### src/rtl/flash_guard_pkg.sv
// Shared definitions for the flash write guard: state encoding and JEDEC command bytes.
package flash_guard_pkg;

    typedef enum logic [3:0] {
        ST_IDLE = 4'd0,
        ST_U1   = 4'd1,
        ST_U2   = 4'd2,
        ST_PROG = 4'd3,
        ST_E_U0 = 4'd4,
        ST_E_U1 = 4'd5,
        ST_E_U2 = 4'd6
    } guard_state_t;

    localparam logic [7:0] CMD_UNLOCK1 = 8'hAA;
    localparam logic [7:0] CMD_UNLOCK2 = 8'h55;
    localparam logic [7:0] CMD_PROG    = 8'hA0;
    localparam logic [7:0] CMD_ERASE   = 8'h80;
    localparam logic [7:0] CMD_SECTOR  = 8'h30;
    localparam logic [7:0] CMD_CHIP    = 8'h10;
    localparam logic [7:0] CMD_RESET   = 8'hF0;

endpackage

### src/rtl/flash_busy_timer.sv
// Loadable down-counter that flags the program/erase timeout window while nonzero.
module flash_busy_timer #(
    parameter int unsigned     WIDTH      = 16,
    parameter logic [WIDTH-1:0] LOAD_VALUE = 16'd4096
) (
    input  logic clk,
    input  logic reset,
    input  logic load,
    output logic busy
);

    logic [WIDTH-1:0] count;

    // Reload on each accepted command (no accumulation), otherwise count down to zero.
    always_ff @(negedge clk) begin
        if (reset) begin
            count <= '0;
        end else if (load) begin
            count <= LOAD_VALUE;
        end else if (count != '0) begin
            count <= count - WIDTH'(1);
        end
    end

    assign busy = (count != '0);

endmodule

### src/rtl/flash_write_guard.sv
// Gates CPU writes in the ROM window so only well-formed JEDEC command sequences reach flash WE.
module flash_write_guard
    import flash_guard_pkg::*;
#(
    parameter int unsigned                  UNLOCK_ADDR_BITS = 11,
    parameter logic [UNLOCK_ADDR_BITS-1:0]  ADDR_A           = 11'h555,
    parameter logic [UNLOCK_ADDR_BITS-1:0]  ADDR_B           = 11'h2AA,
    parameter logic [15:0]                  BUSY_CYCLES      = 16'd4096
) (
    input  logic        m2,
    input  logic        reset,
    input  logic        guard_en,
    input  logic        romsel,
    input  logic        cpu_rw_in,
    input  logic [14:0] cpu_addr_in,
    input  logic [7:0]  cpu_data_in,
    output logic        we_allow,
    output logic        busy,
    output logic        cmd_done,
    output logic        violation,
    output logic [3:0]  state_dbg
);

    guard_state_t state, state_next;
    logic         rom_wr;
    logic         match_a, match_b;
    logic         addr_ok;
    logic         cmd_accept;
    logic         viol_next;
    logic         unused_addr_hi;

    assign rom_wr         = ~romsel & ~cpu_rw_in;
    assign match_a        = (cpu_addr_in[UNLOCK_ADDR_BITS-1:0] == ADDR_A);
    assign match_b        = (cpu_addr_in[UNLOCK_ADDR_BITS-1:0] == ADDR_B);
    assign unused_addr_hi = ^cpu_addr_in[14:UNLOCK_ADDR_BITS];

    // Address-only write permission per state; data is not yet valid when WE falls.
    always_comb begin
        addr_ok = 1'b0;
        case (state)
            ST_IDLE, ST_U2, ST_E_U0: addr_ok = match_a;
            ST_U1, ST_E_U1:          addr_ok = match_b;
            ST_PROG, ST_E_U2:        addr_ok = 1'b1;
            default:                 addr_ok = 1'b0;
        endcase
        we_allow = ~reset & (~guard_en | addr_ok);
    end

    // Sequence tracking: a ROM write either advances the expected step or drops back to IDLE.
    always_comb begin
        state_next = state;
        cmd_accept = 1'b0;
        viol_next  = 1'b0;
        if (!guard_en) begin
            state_next = ST_IDLE;
        end else if (rom_wr) begin
            state_next = ST_IDLE;
            case (state)
                ST_IDLE: if (match_a && cpu_data_in == CMD_UNLOCK1) state_next = ST_U1;
                ST_U1:   if (match_b && cpu_data_in == CMD_UNLOCK2) state_next = ST_U2;
                ST_U2: begin
                    if (match_a && cpu_data_in == CMD_PROG)       state_next = ST_PROG;
                    else if (match_a && cpu_data_in == CMD_ERASE) state_next = ST_E_U0;
                end
                ST_PROG: cmd_accept = 1'b1;
                ST_E_U0: if (match_a && cpu_data_in == CMD_UNLOCK1) state_next = ST_E_U1;
                ST_E_U1: if (match_b && cpu_data_in == CMD_UNLOCK2) state_next = ST_E_U2;
                ST_E_U2: begin
                    if (cpu_data_in == CMD_SECTOR || (match_a && cpu_data_in == CMD_CHIP))
                        cmd_accept = 1'b1;
                end
                default: state_next = ST_IDLE;
            endcase
            // Only writes that never reached flash count as violations; F0 is always benign.
            if (!addr_ok && cpu_data_in != CMD_RESET) viol_next = 1'b1;
        end
    end

    // State and single-cycle status pulses, updated when write data is valid.
    always_ff @(negedge m2) begin
        if (reset) begin
            state     <= ST_IDLE;
            cmd_done  <= 1'b0;
            violation <= 1'b0;
        end else begin
            state     <= state_next;
            cmd_done  <= cmd_accept;
            violation <= viol_next;
        end
    end

    assign state_dbg = state;

    flash_busy_timer #(
        .WIDTH      (16),
        .LOAD_VALUE (BUSY_CYCLES)
    ) u_busy_timer (
        .clk   (m2),
        .reset (reset),
        .load  (cmd_accept),
        .busy  (busy)
    );

endmodule

### config.mk
export PLATFORM = ihp-sg13g2
export DESIGN_NAME = flash_write_guard
export DESIGN_NICKNAME = d
export VERILOG_FILES = /design/src/rtl/flash_guard_pkg.sv /design/src/rtl/flash_busy_timer.sv /design/src/rtl/flash_write_guard.sv
export SDC_FILE = /design/constraint.sdc
export NUM_CORES = 1
export LEC_CHECK = 0
export BUFFER_PORTS_ARGS = -buffer_cell sg13g2_buf_2
export CAP_MARGIN = 20
export CELL_PAD_IN_SITES_DETAIL_PLACEMENT = 0
export CELL_PAD_IN_SITES_GLOBAL_PLACEMENT = 1
export CORE_MARGIN = 20
export CORE_UTILIZATION = 42
export CTS_CLUSTER_SIZE = 5
export DETAILED_ROUTE_END_ITERATION = 16
export GPL_TIMING_DRIVEN = 0
export PLACE_DENSITY = 0.83
export SLEW_MARGIN = 20
export SYNTH_ARGS = -nofsm -noshare
export SYNTH_HDL_FRONTEND = slang
export SYNTH_SLANG_ARGS = --single-unit
### constraint.sdc
create_clock -name m2 -period 1.4 [get_ports m2]
set_clock_uncertainty 0.05 [all_clocks]
set_input_delay 0.07 -clock m2 [delete_from_list [all_inputs] [get_ports m2]]
set_output_delay 0.07 -clock m2 [all_outputs]
set_load 0.02 [all_outputs]
### ihp-sg13g2_excerpts/config.mk
# Excerpt of ihp-sg13g2/config.mk
# A value set with ?= is a default, which the design's own settings replace.
export DONT_USE_CELLS += \
sg13g2_lgcp_1 \
sg13g2_sighold \
sg13g2_slgcp_1 \
sg13g2_dfrbp_2
export IO_PLACER_V ?= Metal2
export IO_PLACER_H ?= Metal3
export MIN_ROUTING_LAYER    ?= Metal2
export MAX_ROUTING_LAYER    ?= Metal5
### ihp-sg13g2_excerpts/tech.lef
# Excerpt of ihp-sg13g2/lef/sg13g2_tech.lef
LAYER Metal2
  TYPE ROUTING ;
  DIRECTION VERTICAL ;
  PITCH 0.48 ;
  WIDTH 0.20 ;
END Metal2
LAYER Metal3
  TYPE ROUTING ;
  DIRECTION HORIZONTAL ;
  PITCH 0.42 ;
  WIDTH 0.20 ;
END Metal3
LAYER Metal4
  TYPE ROUTING ;
  DIRECTION VERTICAL ;
  PITCH 0.48 ;
  WIDTH 0.20 ;
END Metal4
LAYER Metal5
  TYPE ROUTING ;
  DIRECTION HORIZONTAL ;
  PITCH 0.42 ;
  WIDTH 0.20 ;
END Metal5
# Excerpt of ihp-sg13g2/lef/sg13g2_stdcell.lef
SITE CoreSite
  CLASS CORE ;
  SIZE 0.48 BY 3.78 ;
END CoreSite
### ihp-sg13g2_excerpts/setRC.tcl
# Excerpt of ihp-sg13g2/setRC.tcl
# kohm/um and pF/um, for estimates until the routed wires are extracted.
set_layer_rc -layer Metal2 -resistance 2.53519E-03 -capacitance 1.69121E-04
set_layer_rc -layer Metal3 -resistance 1.54329E-03 -capacitance 1.82832E-04
set_layer_rc -layer Metal4 -resistance 6.31424E-04 -capacitance 1.66454E-04
set_layer_rc -layer Metal5 -resistance 6.84051E-04 -capacitance 8.57431E-05
set_wire_rc -signal -resistance 2.07259E-03 -capacitance 1.73072E-04
set_wire_rc -clock -resistance 2.48603E-03 -capacitance 1.44812E-04
### ihp-sg13g2_excerpts/cells.lib
/* Parts of the Liberty data used for synthesis and timing (excerpt, values as in the source).
   Cells: for some kinds of gate, the type with the most instances after synthesis (run 1).
   Everything else is left out. */
/* ihp-sg13g2/lib/sg13g2_stdcell_typ_1p20V_25C.lib */
library (sg13g2_stdcell_typ_1p20V_25C) {
  delay_model : table_lookup;
  capacitive_load_unit (1,pf);
  leakage_power_unit : "1pW";
  time_unit : "1ns";
  voltage_unit : "1V";
  input_threshold_pct_fall : 50;
  input_threshold_pct_rise : 50;
  nom_temperature : 25;
  nom_voltage : 1.2;
  output_threshold_pct_fall : 50;
  output_threshold_pct_rise : 50;
  slew_lower_threshold_pct_fall : 20;
  slew_lower_threshold_pct_rise : 20;
  slew_upper_threshold_pct_fall : 80;
  slew_upper_threshold_pct_rise : 80;
  operating_conditions (sg13g2_stdcell_typ_1p20V_25C) {
    process : 1;
    temperature : 25;
    voltage : 1.2;
  }
  cell (sg13g2_dfrbpq_1) {
    area : 48.9888;
    cell_leakage_power : 510.516;
    pin (Q) {
      direction : "output";
      function : "IQ";
      max_capacitance : 0.3;
    }
    pin (CLK) {
      direction : "input";
      capacitance : 0.00276968;
    }
    pin (D) {
      direction : "input";
      capacitance : 0.00141962;
    }
    pin (RESET_B) {
      direction : "input";
      capacitance : 0.00508666;
    }
    ff (IQ,IQN) {
      clear : "RESET_B'";
      clocked_on : "CLK";
      next_state : "D";
    }
  }
  cell (sg13g2_nand2_1) {
    area : 7.2576;
    cell_leakage_power : 81.2456;
    pin (Y) {
      direction : "output";
      function : "!(A*B)";
      max_capacitance : 0.3;
    }
    pin (A) {
      direction : "input";
      capacitance : 0.00288593;
    }
    pin (B) {
      direction : "input";
      capacitance : 0.00297812;
    }
  }
  cell (sg13g2_o21ai_1) {
    area : 9.072;
    cell_leakage_power : 126.64;
    pin (Y) {
      direction : "output";
      function : "!((A1+A2)*B1)";
      max_capacitance : 0.3;
    }
    pin (A1) {
      direction : "input";
      capacitance : 0.00337155;
    }
    pin (A2) {
      direction : "input";
      capacitance : 0.0033406;
    }
    pin (B1) {
      direction : "input";
      capacitance : 0.00320963;
    }
  }
}
Yosys cells after proc, flatten, opt, wreduce, memory -nomap -nowiden
Cells that the tools add are included.
{"block": "totals", "regBits": 22, "out_inout_bits": 8, "word_cells": 61, "input_bits": 28}
{"block": "classes", "n_eq_ne": 15, "add_sub_neg": 1, "reduce_logical": 17, "n_mux": 15, "bitwise": 8}
{"cell": "$mux 13", "n": 2}
{"cell": "$eq 8x8->1 const B", "n": 3}
{"cell": "$reduce_bool 16->1", "n": 1}
{"cell": "$sub 16x1->16 const B", "n": 1}
{"cell": "$pmux 3 s5", "n": 1}
{"cell": "$eq 4x3->1 const B", "n": 3}
{"cell": "$mux 3", "n": 4}
{"cell": "$eq 11x10->1 const B", "n": 1}
{"cell": "$eq 11x11->1 const B", "n": 1}
{"cell": "$eq 4x2->1 const B", "n": 2}
{"cell": "$eq 8x5->1 const B", "n": 1}
{"cell": "$eq 8x6->1 const B", "n": 1}
{"cell": "$eq 8x7->1 const B", "n": 1}
{"cell": "$ne 8x8->1 const B", "n": 1}
{"cell": "$reduce_or 2->1", "n": 4}
{"cell": "$logic_and 1x1->1", "n": 6}
{"cell": "$reduce_or 3->1", "n": 2}
{"cell": "$mux 1", "n": 5}
{"cell": "$not 1->1", "n": 5}
{"cell": "$eq 4x1->1 const B", "n": 1}
{"cell": "$logic_not 4->1", "n": 1}
{"cell": "$pmux 1 s3", "n": 1}
{"cell": "$and 1x1->1", "n": 2}
{"cell": "$mux 2", "n": 1}
{"cell": "other kinds (5)", "n": 5}

Depth between registers and ports, before layout
Gate-level depths: netlist (run 1).
{"block": "logic_depth", "depth_word": 8, "mapped_depth": 7, "depth_no_buf": 5}

Hierarchy
Synthesis (run 1) repeated with hierarchy kept, for this count alone.
{"block": "hier_totals", "hier_cells": 163, "area_unflattened_um2": 2389.5}
{"mod": "flash_busy_timer", "instances": 1, "area_per_inst_um2": 1562.2, "seq_area_each_um2": 783.8, "cells_each": 95}
{"mod": "flash_write_guard", "instances": 1, "area_per_inst_um2": 827.4, "seq_area_each_um2": 244.9, "cells_each": 68}

The excerpt's cells in the synthesized netlist (run 1)
{"cell_type": "dfrbpq_1", "n": 21, "area_um2": 1028.8}
{"cell_type": "nand2_1", "n": 16, "area_um2": 116.1}
{"cell_type": "o21ai_1", "n": 13, "area_um2": 117.9}
{"cell_type": "types not in the excerpt (31)", "n": 112, "area_um2": 1177.5}
{"cell_type": "total", "n": 162, "area_um2": 2440.3}

==> summary.md, run 1 <==
| Metric | Value |
|---|---|
| Status | finished with violations |
| Violated checks | negative setup slack |
| Worst Path Required | 1.28 ns |
| CTS Buf Count | 5 |
| RSZ-0062 raised after global routing | yes |
| Max FO, Critical Path | 3 |
| CP startpoint kind | flip-flop |
| Core ar. | roughly 0.0054 mm^2 |
| Mean area per synthesized cell | 15.1 um^2 |
| HPWL after DPL | 3660 um |
| Commonest non-fill, non-tap cells in the layout | inv_1, buf_2, buf_1 |
| Peak VDD IR | 2770 uV |
| Initial Util | 44.8% |
| # port buffers | 30 |
| Vias per cell | between 5 and 6 |
| Max cap viols | 0 |
| Post-synth top area share | between 40% and 50% |
| # fillers | between 200 and 300 |
| Die X | 116 um |
| Die extent in y | ~120 um |
| Layout Utilization | 66.3% |
| Gr usage total | 5.53% |
| Synthesis-to-layout area growth | 48.0% |
| DRT Metal2 WL | just under 3000 um |
| Most used DFF post-synth | dfrbpq_1 |
| Mapped Area | 0.00244 mm^2 |
| H-tree levels | 2 |
| Hold Path Class | in2out |
| FF/Latch Area | 0.00104 mm^2 |
| Biggest area consumer among synthesized cells | dfrbpq_1 |
| Yosys Warn Count | 1 |
| Worst setup EP type | output port |
| Power Density | between 700 and 800 mW/mm^2 |
| Hold buffers post-CTS | 0 |
| Tap Count | 0 |
| WL Metal3 | 2180 um |
| Count of cell types in the netlist | 34 |
| Worst skew pair latency | 0.20 ns |
| Die ar. | 0.0135 mm^2 |
| Setup ws final | -0.386 ns |
| TritonCTS clock tree | done |
| Initial antenna violation count | 0 |
| Initial drt markers | 60 |
| Boundary Pins | 36 |
| Worst Path Arrival | 1.67 ns |
| Max-fanout violation count | 0 |
| Post-synthesis sequential area ratio | a little over two fifths |
| LEAKAGE | around 0.14 uW |
| Antenna diodes | 0 |
| Drt pass-1 iters | 5 |
| Setup_tns | -4.42 ns |
| Final nets | 296 |
| Final Total Pwr | 2740 uW |
| Share of cells above drive strength 1 | a little under a third |
| Slew of the pin with the lowest slew margin | 0.218 ns |
| Area of the multi-input gates | 0.00137 mm^2 |
| # DRC | 0 |
| Slew Limit Fails | 0 |
| Row count | 19 |
| Clk sinks | 21 |
| Vias | 1445 |
| Post-synthesis register bit count | 21 |
| Routed wl Metal4 | 215 um |
| First-pass GRT wire length | 8530 um |
| Top post-synthesis cells by area | dfrbpq_1, o21ai_1, nand2_1 |
| Vias in the first global route | 1423 |
| DRT antenna net count | 0 |
| Clk slew on worst S/H paths | ~0.030 ns |
| Largest net degree at the start of global routing | 9 |
| Cell count after synthesis | about 160 |
| Root Driver | buf_4 |
| Setup CP Type | reg2out |
| Most common cell after layout, fill and taps aside | inv_1 |
| Final setup viols | 23 |
| CTS max path bufs | 2 |
| Final Hold Viols | 0 |
| Placer congestion estimate | 0.583 |
| Headroom to the max-slew limit | 91.3% |
| Wire per inst | 19.8 um |
| DRT Wirelength | between 5000 and 6000 um |
| Grt total ovfl | 0 |
| Place WS | -0.753 ns |
-- final timing paths --
check        cells past startpoint                               start  slack, ns                            endpoint
max                              6           state_dbg[1]$_SDFFE_NP0P_      -0.39                            we_allow
min                              3                               reset       0.27                            we_allow
max reg2reg                     13  u_busy_timer.count[0]$_SDFFE_NP0P_      -0.11  u_busy_timer.count[5]$_SDFFE_NP0P_
min reg2reg                      2  u_busy_timer.count[2]$_SDFFE_NP0P_       0.28  u_busy_timer.count[2]$_SDFFE_NP0P_
-- registers in the layout, indices dropped and copies added, names as in the netlist --
register,cells
violation,1
u_busy_timer.count,16
cmd_done,1
state_dbg,3
-- report_power, final --
part / internal (uW) / switching [uW]
Combinational: 667 / 569
Clock: 185 / 222
Sequential: 1020 / 80.4
Total: 1870 / 871
-- critical path: stages (launching register included) --
cell      delay (ns)
dfrbpq_2        0.20
inv_4           0.03
nand4_1         0.14
o21ai_1         0.16
a21oi_2         0.06
a21oi_2         0.08
buf_8           0.09
-- layer usage --
layer	up-vias	part of all wire [%]	track usage, %
Metal5	-	0	0
Metal4	0	4.0	0
Metal3	45	41	7.99
Metal2	626	55	15.1
Metal1	774	-	-
-- synth_stat cells (2+ instances only) --
library cell / n
nor2_1: 11
nor2_2: 5
dfrbpq_1: 21
inv_1: 9
nand2_1: 16
nor3_2: 3
a21oi_1: 10
nor4_1: 6
nand3_1: 6
o21ai_1: 13
or2_1: 6
and2_1: 3
nor2b_2: 4
nor3_1: 10
nor4_2: 2
nand4_1: 8
or4_1: 3
nand2b_1: 4
nor2b_1: 6
mux2_1: 2
-- timing repair --
action / in CTS / in global routing
endpoints found under the setup margin: 23 / 26
pin swaps: 14 / 10
setup buffers: 33 / 3
gates resized for setup: 33 / 15
-- per-stage QoR --
step | cell area [um^2] | hold WS (ns) | instances
after floorplan | 2600 | 0.125 | 182
after global placement | 2880 | 0.259 | 212
after detailed placement | 2880 | 0.274 | 213
after CTS | 3540 | 0.277 | 271
after global routing | 3610 | 0.287 | 269
final | 3610 | 0.274 | 269
-- area by class of cell --
cell class	instances	share of cell area [%]
buffer	3	1.86
clock buffer	5	2.01
clock inverter	24	3.62
inverter	8	1.36
multi-input combinational	126	38.0
sequential	21	28.8
tie	22	4.42
timing repair buffer	60	19.9
-- kinds of logic (layout without fill, tap and decap cells) --
logic type,after synthesis,in the layout,synth area share [%]
other,2,22,0.595
AO/OA/AOI/OAI,27,27,10.8
flip-flops,21,21,42.2
AND/OR/NAND/NOR,95,95,38.3
XOR/XNOR,2,2,1.19
multiplexers,2,2,1.49
buffers and inverters,13,100,5.50
Note: power is estimated with default switching activity, not from simulation.
==> run 2, diff against run 1 <==
--- a/config.mk
+++ b/config.mk
@@ -7,10 +7,8 @@
 export LEC_CHECK = 0
 export BUFFER_PORTS_ARGS = -buffer_cell sg13g2_buf_2
 export CAP_MARGIN = 20
-export CELL_PAD_IN_SITES_DETAIL_PLACEMENT = 0
-export CELL_PAD_IN_SITES_GLOBAL_PLACEMENT = 1
 export CORE_MARGIN = 20
-export CORE_UTILIZATION = 42
+export CORE_UTILIZATION = 54
 export CTS_CLUSTER_SIZE = 5
 export DETAILED_ROUTE_END_ITERATION = 16
 export GPL_TIMING_DRIVEN = 0
==> run 2 against run 1 <==
Effect of this change:
- the run still ends with negative setup slack unresolved
- global-route usage grew 1.4 points
- sequential power about the same
- combinational power is 7% lower
- die area fell by 15%
- non-clock buffer count is 6 lower
- first-iteration DRC count is 82% higher
- worst hold slack better by 0.0067 ns
- count of clock-buffer cells in the layout is the same
- via count up 4.9%
==> summary.md, run 2 (synthesis gave the netlist of run 1 again) <==
| Metric | Value |
|---|---|
| Status | finished with violations |
| Violated checks | negative setup slack |
| Worst hold slack | 0.281 ns |
| Core ar. | 0.00429 mm^2 |
| Grt total ovfl | 0 |
| TritonCTS clock tree | done |
| CTS max path bufs | 2 |
| Vias | 1516 |
| Synthesis-to-layout area growth | 42.4% |
| Initial antenna violation count | 0 |
| Worst Path Arrival | between 1.5 and 2 ns |
| Row count | 17 |
| Commonest non-fill, non-tap cells in the layout | inv_1, buf_2, tiehi |
| Die extent in y | 107 um |
| Share of cells above drive strength 1 | between 30% and 40% |
| Die ar. | 0.0115 mm^2 |
| Worst Path Required | 1.28 ns |
| Final Hold Viols | 0 |
| Largest register by flop count | u_busy_timer.count |
| Setup CP Type | reg2out |
| H-tree levels | 2 |
| Crit path from | u_busy_timer.count[3]$_SDFFE_NP0P_ |
| Max FFs per register | 16 |
| Antenna diodes | 0 |
| # port buffers | 30 |
| CP startpoint kind | flip-flop |
| Setup_tns | -5.29 ns |
| Root Driver | buf_2 |
| Final setup viols | 24 |
| DP Area | 0.00288 mm^2 |
| Setup ws final | -0.486 ns |
| Die X | 107 um |
| Drt pass-1 iters | 4 |
| Slew Limit Fails | 0 |
| DRT antenna net count | 0 |
| # DRC | 0 |
| Headroom to the max-slew limit | about nine tenths |
| Vias per cell | 5.76 |
| Clk sinks | 21 |
| Max-fanout violation count | 0 |
| Placer congestion estimate | 0.582 |
| Tap Count | 0 |
| Reg2Reg Launch Point | u_busy_timer.count[3]$_SDFFE_NP0P_ |
| DRT Wirelength | 5640 um |
| Peak VDD IR | 10400 uV |
| Vias in the first global route | 1427 |
| Gr usage total | 6.98% |
| Boundary Pins | 36 |
| CTS Buf Count | 5 |
| Worst skew pair latency | 0.25 ns |
| Max cap viols | 0 |
| Hold path start | reset |
| First-pass GRT wire length | about 8600 um |
| Slew of the pin with the lowest slew margin | 0.240 ns |
| Hold Path Class | in2out |
| Largest net degree at the start of global routing | 9 |
| RSZ-0062 raised after global routing | yes |
| Final nets | 290 |
| Worst setup EP type | output port |
| Max FO, Critical Path | 2 |
| Initial drt markers | 109 |
| LEAKAGE | 0.0785 uW |
| HPWL after DPL | about 3800 um |
| Final instance area | 0.00347 mm^2 |
| Wire per inst | approximately 21 um |
| Power Density | 745 mW/mm^2 |
| Initial Util | 56.9% |
| Clk slew on worst S/H paths | approximately 0.05 ns |
run 2: repair_timing:
| action | in CTS | in global routing |
|---|---|---|
| gates cloned | 0 | 0 |
| hold buffers | 0 | 0 |
| hold endpoints to repair | 0 | 0 |
| pin swaps | 9 | 6 |
| setup endpoints to repair | 24 | 26 |
| gates resized for setup | 24 | 10 |
| setup buffers | 16 | 8 |
run 2: power breakdown:
group          total [uW]  internal, uW  switching [uW]
clock network         350           125             225
registers            1090          1010            75.9
logic                1150           576             575
total                2590          1710             876
run 2: cell type report:
type / instances / area, um^2
flip-flops and latches: 21 / 1040
tie cells: 22 / 160
fillers: 168 / 813
inverters: 8 / 49.0
multi-input cells: 126 / 1330
clock inverters: 24 / 131
clock buffers: 5 / 45.4
repair buffers: 55 / 666
plain buffers: 2 / 52.6
run 2: path summary, 6_finish.rpt:
| check | end | slack [ns] | cells past startpoint |
|---|---|---|---|
| setup / recovery | busy | -0.49 | 4 |
| hold / removal | we_allow | 0.28 | 3 |
| hold reg to reg | u_busy_timer.count[2]$_SDFFE_NP0P_ | 0.28 | 2 |
| setup reg to reg | u_busy_timer.count[5]$_SDFFE_NP0P_ | 0.07 | 7 |
run 2: critical path: stages (launching register included):
cell and delay (ns):
dfrbpq_2 0.20, nor4_2 0.19, nand3_1 0.16, nand2b_2 0.17, buf_8 0.10
run 2: through the flow:
stage | std cells | power (uW) | worst slack, ns | util, %
floorplan | 182 | 1890 | -0.284 | -
global placement | 212 | 2040 | -0.477 | 67.1
detailed placement | 213 | 2080 | -0.741 | 67.2
CTS | 257 | 2530 | -0.406 | 78.6
global route | 263 | 2750 | -0.560 | 81.0
finish | 263 | 2590 | -0.486 | 81.0
run 2: metal layers:
layer   track usage, %  wire [um]  vias to the layer above
Metal4           0.305        331                        4
Metal1               -          -                      768
Metal3            9.30       2200                       74
Metal2            19.8       3080                      670
Metal5               0         26                        -
==> run 3, diff against run 2 <==
--- a/config.mk
+++ b/config.mk
@@ -16,4 +16,5 @@
 export SLEW_MARGIN = 20
 export SYNTH_ARGS = -nofsm -noshare
 export SYNTH_HDL_FRONTEND = slang
+export SYNTH_HIERARCHICAL = 1
 export SYNTH_SLANG_ARGS = --single-unit
==> run 3 against run 2 <==
Effect of this change:
- the run still ends with negative setup slack unresolved
- area after synthesis down 2.1%
- global-route usage up 1.8 points
- highest routed layer unchanged
- final cell count is 0.76% higher
- die area shrank 1.3%
- combinational power increased by 32%
- clock power up 17%
- critical endpoint unchanged
- routed wire length rose by 62%
- largest power group unchanged
- synthesized cell count grew 0.62%
- via count grew 27%
- count of clock-buffer cells in the layout is the same
- sequential cell count is the same
==> summary.md, run 3 <==
| Metric | Value |
|---|---|
| Status | finished with violations |
| Violated checks | negative setup slack |
| Biggest area consumer among synthesized cells | dfrbpq_1 |
| DRT Wirelength | 9140 um |
| Power Density | between 800 and 900 mW/mm^2 |
| Initial antenna violation count | 0 |
| Die ar. | 0.0113 mm^2 |
| Core ar. | 0.00401 mm^2 |
| Commonest non-fill, non-tap cells in the layout | inv_1, buf_2, tiehi |
| Share of cells above drive strength 1 | approximately a third |
| Most used DFF post-synth | dfrbpq_1 |
| Slew of the pin with the lowest slew margin | 0.465 ns |
| Gr usage total | 8.80% |
| # port buffers | 30 |
| Vias in the first global route | between 1500 and 2000 |
| Final Hold Viols | 0 |
| Initial Util | 59.6% |
| Headroom to the max-slew limit | 81.5% |
| Slew Limit Fails | 0 |
| Largest register by flop count | u_busy_timer/count |
| Vias per cell | 7.25 |
| Initial drt markers | 342 |
| Hold buffers post-CTS | 0 |
| Synthesis-to-layout area growth | 56.9% |
| LEAKAGE | 0.0606 uW |
| Setup ws final | -0.672 ns |
| Wire per inst | 34.5 um |
| Worst Path Required | 1.28 ns |
| Count of cell types in the netlist | 33 |
| Final setup viols | 25 |
| Boundary Pins | 36 |
| Final nets | 292 |
| First-pass GRT wire length | around 10000 um |
| Worst skew pair latency | ~0.27 ns |
| Peak VDD IR | 6890 uV |
| Largest net degree at the start of global routing | 9 |
| List of most frequent post-synthesis cells | dfrbpq_1, a21oi_1, nor2_1 |
| Worst setup EP type | output port |
| Setup CP Type | reg2out |
| CTS max path bufs | 2 |
| DP Area | 0.00287 mm^2 |
| HPWL after DPL | about 4000 um |
| Clk sinks | 21 |
| Yosys Warn Count | 4 |
| Most frequent cell after synthesis | dfrbpq_1 |
| Max FO, Critical Path | 4 |
| Most common cell after layout, fill and taps aside | inv_1 |
| DRT antenna net count | 0 |
| Final instance area | 0.00375 mm^2 |
| Vias | 1922 |
| Max FFs per register | 16 |
| Post-synthesis register bit count | 21 |
| Clk slew on worst S/H paths | roughly 0.04 ns |
| Root Driver | buf_2 |
| Drt pass-1 iters | 4 |
| Placer congestion estimate | roughly 0.61 |
| Mean area per synthesized cell | 14.7 um^2 |
| TritonCTS clock tree | done |
| CTS Buf Count | 5 |
| Post-synthesis sequential area ratio | 43.1% |
| Max-fanout violation count | 0 |
| RSZ-0062 raised after global routing | yes |
| Mapped Area | 0.00239 mm^2 |
| # DRC | 0 |
| Setup_tns | -10.16 ns |
| Antenna diodes | 0 |
| Worst Path Arrival | 1.95 ns |
| CP startpoint kind | flip-flop |
| Top post-synthesis cells by area | dfrbpq_1, a21oi_1, nand4_1 |
| Die X | 107 um |
| Grt total ovfl | 0 |
| Tap Count | 0 |
| Post-synth top area share | 43.1% |
| Row count | 16 |
| H-tree levels | 2 |
| Worst hold slack | 0.301 ns |
| Hold Path Class | reg2reg |
| Max cap viols | 0 |
| Cell count after synthesis | 163 |
| Die extent in y | 107 um |
-- run 3: per-stage QoR --
stage	worst slack (ns)	power [uW]	cells	utilization, %
4_1_cts	-0.536	2680	260	89.2
3_5_place_dp	-0.801	2220	213	71.6
3_3_place_gp	-0.605	2170	212	71.4
5_1_grt	-0.744	3170	265	93.6
2_1_floorplan	-0.439	1980	182	-
6_report	-0.672	3060	265	93.6
-- run 3: final cells by class --
| type | instances | area [um^2] |
|---|---|---|
| Multi-Input combinational cell | 125 | 1390 |
| Sequential cell | 21 | 1040 |
| Timing Repair Buffer | 56 | 840 |
| Fill cell | 89 | 256 |
| Tie cell | 22 | 160 |
| Clock inverter | 24 | 131 |
| Buffer | 4 | 90.7 |
| Inverter | 8 | 50.8 |
| Clock buffer | 5 | 45.4 |
-- run 3: kinds of logic after synthesis --
group	synth area share [%]
compound gates	13.7
xor+xnor	0.607
buf+inv	3.80
flops	43.1
mux	0.759
other cells	0.911
simple gates	37.2
-- run 3: worst paths after layout --
path                                       start                                 end  slack, ns  depth (start not counted)
min reg2reg   u_busy_timer/count[9]$_SDFFE_NP0P_  u_busy_timer/count[9]$_SDFFE_NP0P_       0.30                          2
min           u_busy_timer/count[9]$_SDFFE_NP0P_  u_busy_timer/count[9]$_SDFFE_NP0P_       0.30                          2
max          u_busy_timer/count[11]$_SDFFE_NP0P_                                busy      -0.67                          5
max reg2reg            state_dbg[0]$_SDFFE_NP0P_  u_busy_timer/count[5]$_SDFFE_NP0P_      -0.06                         11
-- run 3: worst max-delay path, stage by stage (launching register included) --
cell	delay, ns
dfrbpq_1	0.24
nor4_2	0.16
nand4_1	0.21
buf_4	0.14
nand2b_1	0.11
buf_2	0.15
-- run 3: layer usage --
layer   wire length [um]  up-vias  global-route usage [%]
Metal1                 -      779                       -
Metal5                 3        -                       0
Metal3              3360      246                    11.2
Metal4              1750        2                   0.701
Metal2              4020      895                    25.3
-- run 3: what timing repair did --
| item | in CTS | in global routing |
|---|---|---|
| pin swaps | 24 | 18 |
| resized for setup | 45 | 21 |
| endpoints found under the setup margin | 25 | 26 |
| setup buffers | 22 | 16 |
-- run 3: power by group --
group / total, uW / internal (uW) / switching, uW
registers: 1140 / 1030 / 112
logic: 1520 / 629 / 887
clock network: 409 / 125 / 283
total: 3060 / 1780 / 1280
